[src/rtl/instr_loader.sv]
// rtl/instr_loader.sv - byte-stream program loader into instruction memory.
// Optional trailing XOR checksum byte enabled by INSTR_LOADER_CHECKSUM_EN.
module instr_loader #(
    parameter int MAX_WORDS = 400
) (
    input  logic        clk,
    input  logic        reset_n,
    input  logic        start,
    input  logic [7:0]  rx_data,
    input  logic        rx_valid,
    output logic        rx_ready,
    output logic [31:0] instr_wAddr,
    output logic [31:0] instr_wData,
    output logic        instr_we,
    output logic        cpu_hold,
    output logic        busy,
    output logic        done,
    output logic        error
);

    typedef enum logic [2:0] {
        S_IDLE  = 3'd0,
        S_LEN   = 3'd1,
        S_DATA  = 3'd2,
        S_WRITE = 3'd3,
`ifdef INSTR_LOADER_CHECKSUM_EN
        S_CHK   = 3'd4,
`endif
        S_DONE  = 3'd5
    } state_t;

`ifdef INSTR_LOADER_CHECKSUM_EN
    localparam state_t S_TAIL = S_CHK;
`else
    localparam state_t S_TAIL = S_DONE;
`endif

    state_t      r_state;
    state_t      w_next;
    logic [1:0]  r_byte_cnt;
    logic [15:0] r_word_cnt;
    logic [15:0] r_len;
    logic [23:0] r_shift;
    logic [31:0] r_waddr;
    logic [31:0] r_wdata;
    logic        r_error;
    logic        r_hold;
`ifdef INSTR_LOADER_CHECKSUM_EN
    logic [7:0]  r_chk;
`endif

    logic        w_rx_ok;
    logic        w_accept;
    logic [15:0] w_len_full;
    logic        w_len_bad;
    logic        w_more;

`ifdef INSTR_LOADER_CHECKSUM_EN
    assign w_rx_ok = (r_state == S_LEN) || (r_state == S_DATA) || (r_state == S_CHK);
`else
    assign w_rx_ok = (r_state == S_LEN) || (r_state == S_DATA);
`endif
    assign w_accept   = rx_valid && w_rx_ok;
    // Length is complete only when its high byte arrives, so judge it from the live byte.
    assign w_len_full = {rx_data, r_len[7:0]};
    assign w_len_bad  = 32'(w_len_full) > 32'(MAX_WORDS);
    assign w_more     = ({1'b0, r_word_cnt} + 17'd1) < {1'b0, r_len};

    assign rx_ready    = w_rx_ok;
    assign instr_wAddr = r_waddr;
    assign instr_wData = r_wdata;
    assign cpu_hold    = r_hold;
    assign error       = r_error;

    always_comb begin
        w_next   = r_state;
        instr_we = 1'b0;
        busy     = 1'b1;
        done     = 1'b0;
        case (r_state)
            S_IDLE: begin
                busy = 1'b0;
                if (start) w_next = S_LEN;
            end
            S_LEN: begin
                if (w_accept && r_byte_cnt == 2'd1) begin
                    if (w_len_full == 16'd0) w_next = S_TAIL;
                    else if (w_len_bad)      w_next = S_IDLE;
                    else                     w_next = S_DATA;
                end
            end
            S_DATA: begin
                if (w_accept && r_byte_cnt == 2'd3) w_next = S_WRITE;
            end
            S_WRITE: begin
                instr_we = 1'b1;
                w_next   = w_more ? S_DATA : S_TAIL;
            end
`ifdef INSTR_LOADER_CHECKSUM_EN
            S_CHK: begin
                if (w_accept) w_next = (rx_data == r_chk) ? S_DONE : S_IDLE;
            end
`endif
            S_DONE: begin
                done   = 1'b1;
                w_next = S_IDLE;
            end
            default: w_next = S_IDLE;
        endcase
    end

    always_ff @(posedge clk) begin
        if (!reset_n) begin
            r_state    <= S_IDLE;
            r_byte_cnt <= 2'd0;
            r_word_cnt <= 16'd0;
            r_len      <= 16'd0;
            r_shift    <= 24'd0;
            r_waddr    <= 32'd0;
            r_wdata    <= 32'd0;
            r_error    <= 1'b0;
            r_hold     <= 1'b1;
`ifdef INSTR_LOADER_CHECKSUM_EN
            r_chk      <= 8'd0;
`endif
        end else begin
            r_state <= w_next;
            case (r_state)
                S_IDLE: begin
                    if (start) begin
                        r_error    <= 1'b0;
                        r_byte_cnt <= 2'd0;
                        r_word_cnt <= 16'd0;
                        r_hold     <= 1'b1;
`ifdef INSTR_LOADER_CHECKSUM_EN
                        r_chk      <= 8'd0;
`endif
                    end
                end
                S_LEN: begin
                    if (w_accept) begin
                        if (r_byte_cnt == 2'd0) begin
                            r_len[7:0] <= rx_data;
                            r_byte_cnt <= 2'd1;
                        end else begin
                            r_len[15:8] <= rx_data;
                            r_byte_cnt  <= 2'd0;
                            if (w_len_bad) r_error <= 1'b1;
                        end
                    end
                end
                S_DATA: begin
                    if (w_accept) begin
                        r_shift    <= {rx_data, r_shift[23:8]};
                        r_byte_cnt <= r_byte_cnt + 2'd1;
`ifdef INSTR_LOADER_CHECKSUM_EN
                        r_chk      <= r_chk ^ rx_data;
`endif
                        if (r_byte_cnt == 2'd3) begin
                            r_wdata <= {rx_data, r_shift};
                            r_waddr <= {14'd0, r_word_cnt, 2'b00};
                        end
                    end
                end
                S_WRITE: r_word_cnt <= r_word_cnt + 16'd1;
`ifdef INSTR_LOADER_CHECKSUM_EN
                S_CHK: begin
                    if (w_accept && rx_data != r_chk) r_error <= 1'b1;
                end
`endif
                S_DONE: r_hold <= 1'b0;
                default: ;
            endcase
        end
    end

endmodule

[config.mk]
export PLATFORM = ihp-sg13g2
export DESIGN_NAME = instr_loader
export DESIGN_NICKNAME = d
export VERILOG_FILES = /design/src/rtl/instr_loader.sv
export SDC_FILE = /design/constraint.sdc
export NUM_CORES = 1
export LEC_CHECK = 0
export ABC_AREA = 1
export BUFFER_PORTS_ARGS = -buffer_cell sg13g2_buf_4
export CORE_AREA = 18 18 157 160
export DETAILED_ROUTE_END_ITERATION = 12
export DIE_AREA = 0 0 175 178
export GPL_TIMING_DRIVEN = 0
export PLACE_DENSITY = 0.77
export SYNTH_ARGS = -nofsm -noshare
export SYNTH_HDL_FRONTEND = slang
export SYNTH_SLANG_ARGS = --single-unit
[constraint.sdc]
create_clock -name clk -period 2.03 [get_ports clk]
set_clock_uncertainty 0.1 [all_clocks]
set_input_delay 0.406 -clock clk [delete_from_list [all_inputs] [get_ports clk]]
set_output_delay 0.406 -clock clk [all_outputs]
set_load 0.05 [all_outputs]
==> results of run 1 <==
-- state kept, by name (all words and copies together), names as in the netlist --
signal,cells
cpu_hold,1
error,1
instr_wAddr,16
instr_wData,32
r_byte_cnt,2
r_len,16
r_shift,24
r_state,3
r_word_cnt,16
-- critical path, stage by stage (launching register included) --
cell and delay, ns:
dfrbpq_2 0.21, nand2_2 0.06, nor2_2 0.07, nand4_1 0.16, nor2b_2 0.09, nand3_1 0.12
nand2b_2 0.14, nand3b_1 0.15, inv_2 0.06, nand3_1 0.16, xnor2_1 0.18, a22oi_1 0.11
nand2_2 0.07, nand2_2 0.05, nand2_2 0.05, nand2_2 0.04, nand2_2 0.08, nor2b_2 0.06
nor2b_1 0.04
-- cells in the final DEF, fill, tap and decap left out, drive strengths merged --
master / count
a21o: 2
a21oi: 116
a22oi: 4
buf: 178
dfrbpq: 111
inv: 114
nand2: 75
nand2b: 11
nand3: 14
nand3b: 1
nand4: 2
nor2: 25
nor2b: 8
nor3: 3
nor4: 2
o21ai: 95
or4: 1
tiehi: 111
tielo: 16
xnor2: 9
xor2: 1
-- power by group --
group | switching, uW | internal (uW)
clock network | 607 | 1180
logic | 688 | 316
registers | 88.3 | 3240
total | 1380 | 4740
-- layer usage --
layer	wire, um	GRT usage, %	vias to the layer above
Metal1	-	-	2534
Metal2	10200	21.7	2078
Metal3	8510	13.4	133
Metal4	869	0.520	0
Metal5	0	0	-
-- path summary, 6_finish.rpt --
kind                                                  start                     endpoint  slack (ns)  depth (start not counted)
worst max-delay path             r_word_cnt[1]$_SDFFE_PN0P_      r_state[0]$_SDFFE_PN0P_       -0.06                         18
worst min-delay path            instr_wAddr[3]$_SDFFE_PN0P_  instr_wAddr[3]$_SDFFE_PN0P_        0.19                          2
worst max register to register   r_word_cnt[1]$_SDFFE_PN0P_      r_state[0]$_SDFFE_PN0P_       -0.06                         18
worst min register to register  instr_wAddr[3]$_SDFFE_PN0P_  instr_wAddr[3]$_SDFFE_PN0P_        0.19                          2
-- cells by family (layout without fill, tap and decap cells) --
logic type                after synthesis  count (layout)  share of synthesized area [%]
xor gates and xnor gates               10              10                           1.48
and+or+nand+nor                       142             142                           12.0
DFF                                   111             111                           55.5
buffers and inverters                 167             292                           10.5
other                                   2             127                          0.148
AOI/OAI and AO/OA                     217             217                           20.3
-- through the flow --
stage / area [um2] / hold slack [ns]
after floorplan: 10700 / 0.168
after global placement: 11600 / 0.177
after detailed placement: 11800 / 0.182
after CTS: 12700 / 0.191
after global routing: 12700 / 0.203
final: 12700 / 0.186
-- layout make-up --
type / count / share of cell area (%)
Timing Repair Buffer: 110 / 9.87
Tie cell: 127 / 7.25
Buffer: 51 / 2.97
Sequential cell: 111 / 42.8
Inverter: 113 / 4.88
Multi-Input combinational cell: 369 / 26.3
Clock inverter: 1 / 0.0428
Clock buffer: 17 / 5.89
-- cells in the mapped netlist, types with 2 or more instances --
cell,count
a21o_1,2
a21oi_1,115
a22oi_1,4
buf_1,52
dfrbpq_1,111
inv_1,112
nand2_1,69
nand2_2,6
nand2b_1,9
nand2b_2,2
nand3_1,14
nand4_1,2
nor2_1,23
nor2_2,2
nor2b_1,5
nor2b_2,3
nor3_1,3
nor4_1,2
o21ai_1,95
xnor2_1,9
-- repair_timing --
item,CTS,global route
endpoints found under the setup margin,3,12
pin swaps,4,8
setup buffers,11,6
gates cloned,0,0
gates resized for setup,2,12
hold buffers,0,0
==> results.md, run 1 <==
- Seq/Total Area, Yosys: a little under three fifths
- Tmin final: approximately 2.1 ns
- # diodes: 0
- CP max FO: 4
- Total track usage: under 10%
- Max Root-Sink Buffers: 2
- Die span in x: 175 um
- Die Ht: 178 um
- Pin count of the biggest net entering global routing: 17
- Dpl cells: roughly 870
- Average cell area after synthesis: approximately 15 um2
- Max Clk Rate: around 0.48 GHz
- Cells after synthesis: between 600 and 700
- Register area: 5440 um2
- Ys Warns: 1
- Finished Layout Cells: 899
- Leakage power: just under 0.5 uW
- Number of port buffers: 63
- Iteration-0 DRC Markers: 252
- Antenna violations before repair: 0
- Synth top area cells: dfrbpq_1 (56%), a21oi_1 (11%), o21ai_1 (8.8%)
- Tcrit/Tclk final: 103%
- WL/cell: around 22 um
- Core Util, Final: 65.5%
- RSZ-0062 raised after global routing: yes
- Gp weighted congestion: 0.520
- Yosys cell types: 29
- Area Overhead vs Synth: 29.8%
- Main synth FF type: dfrbpq_1
- FP Rows: 37
- I/O pin total: 82
- Multi-input combinational cell area: 3340 um2
- H-tree levels: 4
- Max-fanout violation count: 1
- WP data arrival: 2.17 ns
- Sum Neg Setup Slack: -0.117 ns
- Slew margin rel.: 90.5%
- Crit path launch type: flip-flop
- Setup Crit Path Kind: flip-flop to flip-flop
- Max VDD drop: roughly 13000 uV
- Final hold vios: 0
- Setup crit end kind: flip-flop
- Post-Place Setup Slack: -0.254 ns
- Post-synth top area share: a little under three fifths
- Filler cells: about 990
- Vias/cell: approximately 5.3
- Post-DP HPWL: roughly 15000 um
- Initial Utilization: 50.5%
- Clock Sinks: approximately 110
- Leading area contributor after synthesis: dfrbpq_1
- DRT Wirelength: a little under 20000 um
- Failing checks: fanout limit, setup timing
- Total power: about 6100 uW
- CTS clk-pin slew, worst paths: roughly 0.030 ns
- WP data required: ~2.1 ns
- Antenna viol nets, final: 0
- Worst-Skew Late Latency: around 0.30 ns
- Final setup viols: 3
- Routed vias: 4745
- Slew Viols, Final: 0
- Pwr/cell area: just under 500 nW/um2
- Vias in the first global route: 4847
- First-pass GRT wire length: about 30000 um
- Status: finished, violations left
- DRC Markers: 0
- 1st-pass router iterations: 4
- Global route overflow: 0
- Synthesized area: a little under 10000 um2
- Share of cells above drive strength 1: roughly an eighth
- TritonCTS clock tree: built
- Final Net Count: 912
- CTS Buf Count: 17
- Setup slack after layout: -0.0563 ns
- Area of the core: 19400 um2
- Die area: 31200 um2
- Actual slew at the worst max-slew pin: approximately 0.24 ns
- #FFs+latches synth: 111
- Max-Cap Viols: 0
- Hold Path Class: flip-flop to flip-flop
- # Taps: 0
- Clock Tree Root: buf_8
Power figures use the tool's default switching activity.
==> run 2: changes to the inputs <==
- ABC_AREA: 1 -> not set
- CORE_AREA: 18 18 157 160 -> 18 18 166 169
- DIE_AREA: 0 0 175 178 -> 0 0 184 187
==> run 2 against run 1 <==
The flow finishes with violations (fanout limit). Critical path depth down 5. Area after synthesis up 16%. Clock power about the same. Wire length is 11% higher. Utilization grew 0.64 points. Hold slack improved by 0.0094 ns. Via count grew 4.0%. Global-route usage rose by 0.12 points. First-iteration DRC count is 38% higher. Power is 12% lower. Largest cell class unchanged. Largest power group unchanged.
==> results.md, run 2 <==
- RSZ-0062 raised after global routing: yes
- Pwr/cell area: about 370 nW/um2
- Leading area contributor after synthesis: dfrbpq_1
- Status: finished, violations left
- Mux cell area share after synthesis: between 10 and 15%
- Xor/xnor cell area share of the yosys netlist: 0.511%
- Antenna viol nets, final: 0
- Setup slack after layout: between 0.1 and 0.15 ns
- Most common cell in the netlist: dfrbpq_1
- Register area: between 5000 and 6000 um2
- Post-Place Setup Slack: -0.295 ns
- Die area: roughly 34000 um2
- Finished Layout Cells: approximately 900
- Die Ht: around 190 um
- Cells after synthesis: 639
- Average cell area after synthesis: around 18 um2
- Pin count of the biggest net entering global routing: 17
- Die span in x: 184 um
- Ys Warns: 1
- Number of port buffers: 63
- Routed vias: roughly 5000
- Critical path's most frequent cell: buf_4
- Final setup viols: 0
- Fin area: ~14000 um2
- Clock Sinks: approximately 110
- Most common cell after layout, fill and taps aside: tiehi
- Initial Utilization: between 50% and 60%
- Iteration-0 DRC Markers: approximately 350
- Synthesized area: ~11000 um2
- Max Clk Rate: ~0.53 GHz
- Area of the core: 21700 um2
- Actual slew at the worst max-slew pin: 0.265 ns
- Hold Path Class: flip-flop to flip-flop
- Largest family of logic cells by synthesized area: simple AND/OR/NAND/NOR gates
- Final Net Count: roughly 900
- I/O pin total: 82
- Total track usage: 8.75%
- Final hold vios: 0
- DRT Wirelength: between 20000 and 25000 um
- # Taps: 0
- Crit path buffers/inverters: 7
- Crit path launch type: flip-flop
- Leakage power: between 0.5 and 0.6 uW
- Max Root-Sink Buffers: 2
- TritonCTS clock tree: built
- Slew Viols, Final: 0
- Vias/cell: approximately 5.5
- Yosys cell types: 37
- Share of cells above drive strength 1: ~15%
- Max reg flops: 32
- Multi-input combinational cell area: 4960 um2
- Global route overflow: 0
- # diodes: 0
- First-pass GRT wire length: around 34000 um
- Cell Area, Placed: 13500 um2
- Final hold slack: 0.196 ns
- FP Rows: 39
- CP max stage cell: mux2_2
- Post-synth top area share: a little under half
- Dpl cells: 864
- Simple-gate share of the synthesized area: about a fifth
- 1st-pass router iterations: 5
- Max-fanout violation count: 1
- WP data arrival: ~2.0 ns
- Seq/Total Area, Yosys: between 40% and 50%
- WP data required: approximately 2.1 ns
- Tmin final: 1.89 ns
- CP peak stage delay: roughly 0.19 ns
- CP delay by family, top: buffers and inverters
- Setup Crit Path Kind: flip-flop to flip-flop
- Tcrit/Tclk final: just over 90%
- Worst-Skew Late Latency: 0.31 ns
- #FFs+latches synth: ~110
- Compound-Gate Fraction of Synth Area: 8.91%
- CTS Buf Count: 17
- Commonest cells after routing, fill and taps aside: tiehi (111), dfrbpq_1 (107), and2_1 (103), mux2_1 (90), buf_1 (81)
- Vias in the first global route: roughly 5000
- Failing checks: fanout limit
- CP max FO: 8
- Max-Cap Viols: 0
- Synth top area cells: dfrbpq_1 (48%), mux2_1 (14%), and2_1 (8.2%)
- Max VDD drop: ~14000 uV
- H-tree levels: 4
- Clock Tree Root: buf_8
- DRC Markers: 0
- Slew margin rel.: approximately nine tenths
- CTS clk-pin slew, worst paths: around 0.03 ns
- Setup crit end kind: flip-flop
- Gp weighted congestion: 0.525
- Post-synth top cells: dfrbpq_1 (111), and2_1 (103), mux2_1 (90), buf_1 (45), o21ai_1 (35)
- Crit-path cells: buf_2 -> nor2b_2 -> nor2b_2 -> and2_1 -> buf_4 -> and3_1 -> buf_2 -> buf_8 -> buf_4 -> buf_8 -> buf_4 -> mux2_2 -> and2_1
- Main synth FF type: dfrbpq_1
- Area Overhead vs Synth: 26.6%
- Filler cells: ~1100
- Antenna violations before repair: 0
- WL/cell: between 20 and 25 um
- Post-DP HPWL: ~17000 um
run 2: changes by cell type in the layout (fill, tap and decap cells not counted), sizes merged, moves of 50 or more:
cell,before,now
inv,114,18
a21oi,116,31
and2,0,103
mux2,0,91
o21ai,95,35
nand2,75,25
run 2: final timing paths:
path | end | cells past startpoint | start | slack (ns)
max | instr_wAddr[3]$_SDFFE_PN0P_ | 13 | r_state[1]$_SDFFE_PN0P_ | 0.14
min reg2reg | error$_SDFFE_PN0P_ | 2 | error$_SDFFE_PN0P_ | 0.20
min | error$_SDFFE_PN0P_ | 2 | error$_SDFFE_PN0P_ | 0.20
max reg2reg | instr_wAddr[3]$_SDFFE_PN0P_ | 13 | r_state[1]$_SDFFE_PN0P_ | 0.14
run 2: power breakdown:
| part | internal, uW | switching, uW |
|---|---|---|
| sequential | 3010 | 21.9 |
| combinational | 228 | 332 |
| clock | 1180 | 606 |
| total | 4420 | 960 |
run 2: layer usage:
| metal | wire [um] | up-vias | GRT usage, % |
|---|---|---|---|
| Metal2 | 11200 | 2156 | 22.3 |
| Metal5 | 0 | - | 0 |
| Metal1 | - | 2619 | - |
| Metal3 | 9540 | 161 | 13.5 |
| Metal4 | 934 | 0 | 0.386 |
run 2: logic make-up after synthesis:
kind of cell / after synthesis
other cells: 2
buf+inv: 88
xor+xnor: 4
mux: 91
flops: 111
simple gates: 244
compound gates: 99
run 2: layout make-up:
type                    instances  share of cell area [%]
plain buffers                  70                    5.99
clock buffers                  17                    5.21
clock inverters                 1                  0.0379
inverters                      17                   0.656
multi-input cells             438                    34.5
flip-flops and latches        111                    37.9
tie cells                     127                    6.41
repair buffers                110                    9.33
run 2: metrics by stage:
stage | util (%) | power, uW | setup TNS, ns
after global routing | 66.2 | 5550 | -0.0131
after floorplan | - | 3460 | 0
final | 66.2 | 5380 | 0
after global placement | 60.7 | 3570 | 0
after CTS | 65.5 | 5400 | 0
after detailed placement | 61.9 | 3610 | -4.52
run 2: tightest hold or removal path, stage by stage, from the launching register on:
cell	delay [ns]
dfrbpq_1	0.18
a21oi_1	0.05
nor2_1	0.04
run 2: what timing repair did:
action,4_1_cts,5_1_grt
pin swaps,2,11
endpoints found under the setup margin,22,25
setup buffers,2,8
hold buffers,0,0
gates resized for setup,6,24
cloned,0,0
==> run 3: changes to the inputs <==
- CORE_AREA: 18 18 166 169 -> 18 18 158 161
- DIE_AREA: 0 0 184 187 -> 0 0 176 179
- PLACE_DENSITY: 0.77 -> 0.82
- clock period: 2.03 -> 1.9 ns (I/O delays scaled with it)
==> run 3 against run 2 <==
Register-to-register slack got worse by 0.04 ns. The flow still finishes with violations (fanout limit). Hold slack improved by 0.0013 ns. Cell count did not move. Die area fell by 8.4%. Cell area fell by 0.27%. Flip-flop and latch count did not move. Setup slack got worse by 0.040 ns. Via count fell by 0.30%.
==> results.md, run 3 (same netlist as run 2, synthesis figures left out) <==
- Die Ht: ~180 um
- CTS clk-pin slew, worst paths: 0.03 ns
- Die span in x: 176 um
- 1st-pass router iterations: 4
- Final setup viols: 0
- H-tree levels: 4
- Global route overflow: 0
- Area Overhead vs Synth: 26.2%
- Max Clk Rate: around 0.56 GHz
- Iteration-0 DRC Markers: 332
- Total track usage: 9.23%
- Leakage power: 0.437 uW
- DRC Markers: 0
- Tmin final: roughly 1.8 ns
- Post-Place Setup Slack: -0.201 ns
- Hold Path Class: flip-flop to flip-flop
- DRT Wirelength: roughly 21000 um
- Pwr/cell area: 400 nW/um2
- Tcrit/Tclk final: between 90% and 100%
- Max Root-Sink Buffers: 2
- Setup Crit Path Kind: flip-flop to flip-flop
- Sum Neg Setup Slack: 0 ns
- Status: finished, violations left
- CP max FO: 7
- WL/cell: between 20 and 25 um
- Antenna violations before repair: 0
- WL Metal2: about 11000 um
- I/O pin total: 82
- Slew Viols, Final: 0
- Clock Tree Root: buf_8
- Clock Sinks: about 110
- # diodes: 0
- Fin area: between 10000 and 15000 um2
- Cell Area, Placed: between 10000 and 15000 um2
- Area of the core: about 20000 um2
- Max-fanout violation count: 1
- Commonest cells after routing, fill and taps aside: tiehi (111), dfrbpq_1 (107), and2_1 (102), mux2_1 (90), buf_1 (80)
- Worst-Skew Late Latency: 0.30 ns
- Hold Buf Count CTS: 0
- Metal4 wire length: 843 um
- WP data required: about 2.0 ns
- Total power: roughly 5700 uW
- Register area: roughly 5400 um2
- RSZ-0062 raised after global routing: no
- CTS Buf Count: 17
- CP delay by family, top: compound AO/OA/AOI/OAI gates
- Multi-input combinational cell area: between 4000 and 5000 um2
- Crit path launch type: flip-flop
- Metal3 routed WL: about 9400 um
- Crit-path cells: buf_16 -> and4_1 -> buf_8 -> nand3_1 -> buf_4 -> mux2_1 -> a221oi_1 -> a221oi_1 -> and3_1 -> a221oi_1 -> a21oi_1
- Max VDD drop: 24400 uV
- Die area: between 30000 and 40000 um2
- Antenna viol nets, final: 0
- Setup crit end kind: flip-flop
- WP data arrival: approximately 1.9 ns
- Gp weighted congestion: between 0.5 and 0.6
- Final Net Count: approximately 900
- Max-Cap Viols: 0
- First-pass GRT wire length: around 33000 um
- Critical path's most frequent cell: a221oi_1
- Initial Utilization: between 50% and 60%
- Routed vias: 4921
- Slew margin rel.: between 80% and 90%
- Vias in the first global route: about 4900
- Most common cell after layout, fill and taps aside: tiehi
- FP Rows: 37
- Setup slack after layout: 0.100 ns
- TritonCTS clock tree: built
- CP peak stage delay: between 0.2 and 0.25 ns
- # Taps: 0
- Number of port buffers: between 60 and 70
- Max reg flops: 32
- Share of cells above drive strength 1: 15.2%
- Vias/cell: approximately 5.5
- Filler cells: between 800 and 900
- Pin count of the biggest net entering global routing: 17
- Actual slew at the worst max-slew pin: 0.322 ns
- Final hold vios: 0
- Post-DP HPWL: ~17000 um
- CP max stage cell: dfrbpq_1
- Failing checks: fanout limit
- Crit path buffers/inverters: 3
-- run 3: routing by layer --
layer	track usage, %	vias to the layer above	share of wire [%]
Metal5	0	-	0
Metal4	0.440	2	4.0
Metal3	14.4	144	45
Metal2	23.2	2147	51
Metal1	-	2628	-
-- run 3: area by class of cell --
cell class	count	area share, %
Buffer	67	5.35
Timing Repair Buffer	113	9.67
Multi-Input combinational cell	438	34.7
Sequential cell	111	38.0
Clock inverter	1	0.0380
Inverter	17	0.658
Tie cell	127	6.43
Clock buffer	17	5.23
-- run 3: where the power goes --
group / internal [uW] / switching (uW)
Clock: 1260 / 636
Sequential: 3220 / 23.1
Combinational: 244 / 346
Total: 4730 / 1010
-- run 3: path summary, 6_finish.rpt --
check | slack, ns | cells past startpoint | to | startpoint
hold reg to reg | 0.20 | 2 | error$_SDFFE_PN0P_ | error$_SDFFE_PN0P_
setup reg to reg | 0.10 | 11 | r_state[1]$_SDFFE_PN0P_ | r_word_cnt[3]$_SDFFE_PN0P_
hold / removal | 0.20 | 2 | error$_SDFFE_PN0P_ | error$_SDFFE_PN0P_
setup / recovery | 0.10 | 11 | r_state[1]$_SDFFE_PN0P_ | r_word_cnt[3]$_SDFFE_PN0P_
-- run 3: repair_timing --
item / in CTS / in global routing
resized for setup: 9 / 29
setup buffers: 2 / 11
setup endpoints to repair: 20 / 45
pin swaps: 6 / 16
-- run 3: worst register-to-register path, stage by stage (launching register included) --
cell	delay [ns]
dfrbpq_1	0.21
buf_16	0.09
and4_1	0.18
buf_8	0.09
nand3_1	0.08
buf_4	0.11
mux2_1	0.13
a221oi_1	0.17
a221oi_1	0.13
and3_1	0.13
a221oi_1	0.17
a21oi_1	0.09
-- run 3: through the flow --
stage	instances	hold WS, ns	utilization [%]
3_5_place_dp	864	0.187	68.8
3_3_place_gp	827	0.184	67.5
5_1_grt	891	0.220	73.4
4_1_cts	884	0.198	72.9
6_report	891	0.197	73.4
2_1_floorplan	764	0.219	-
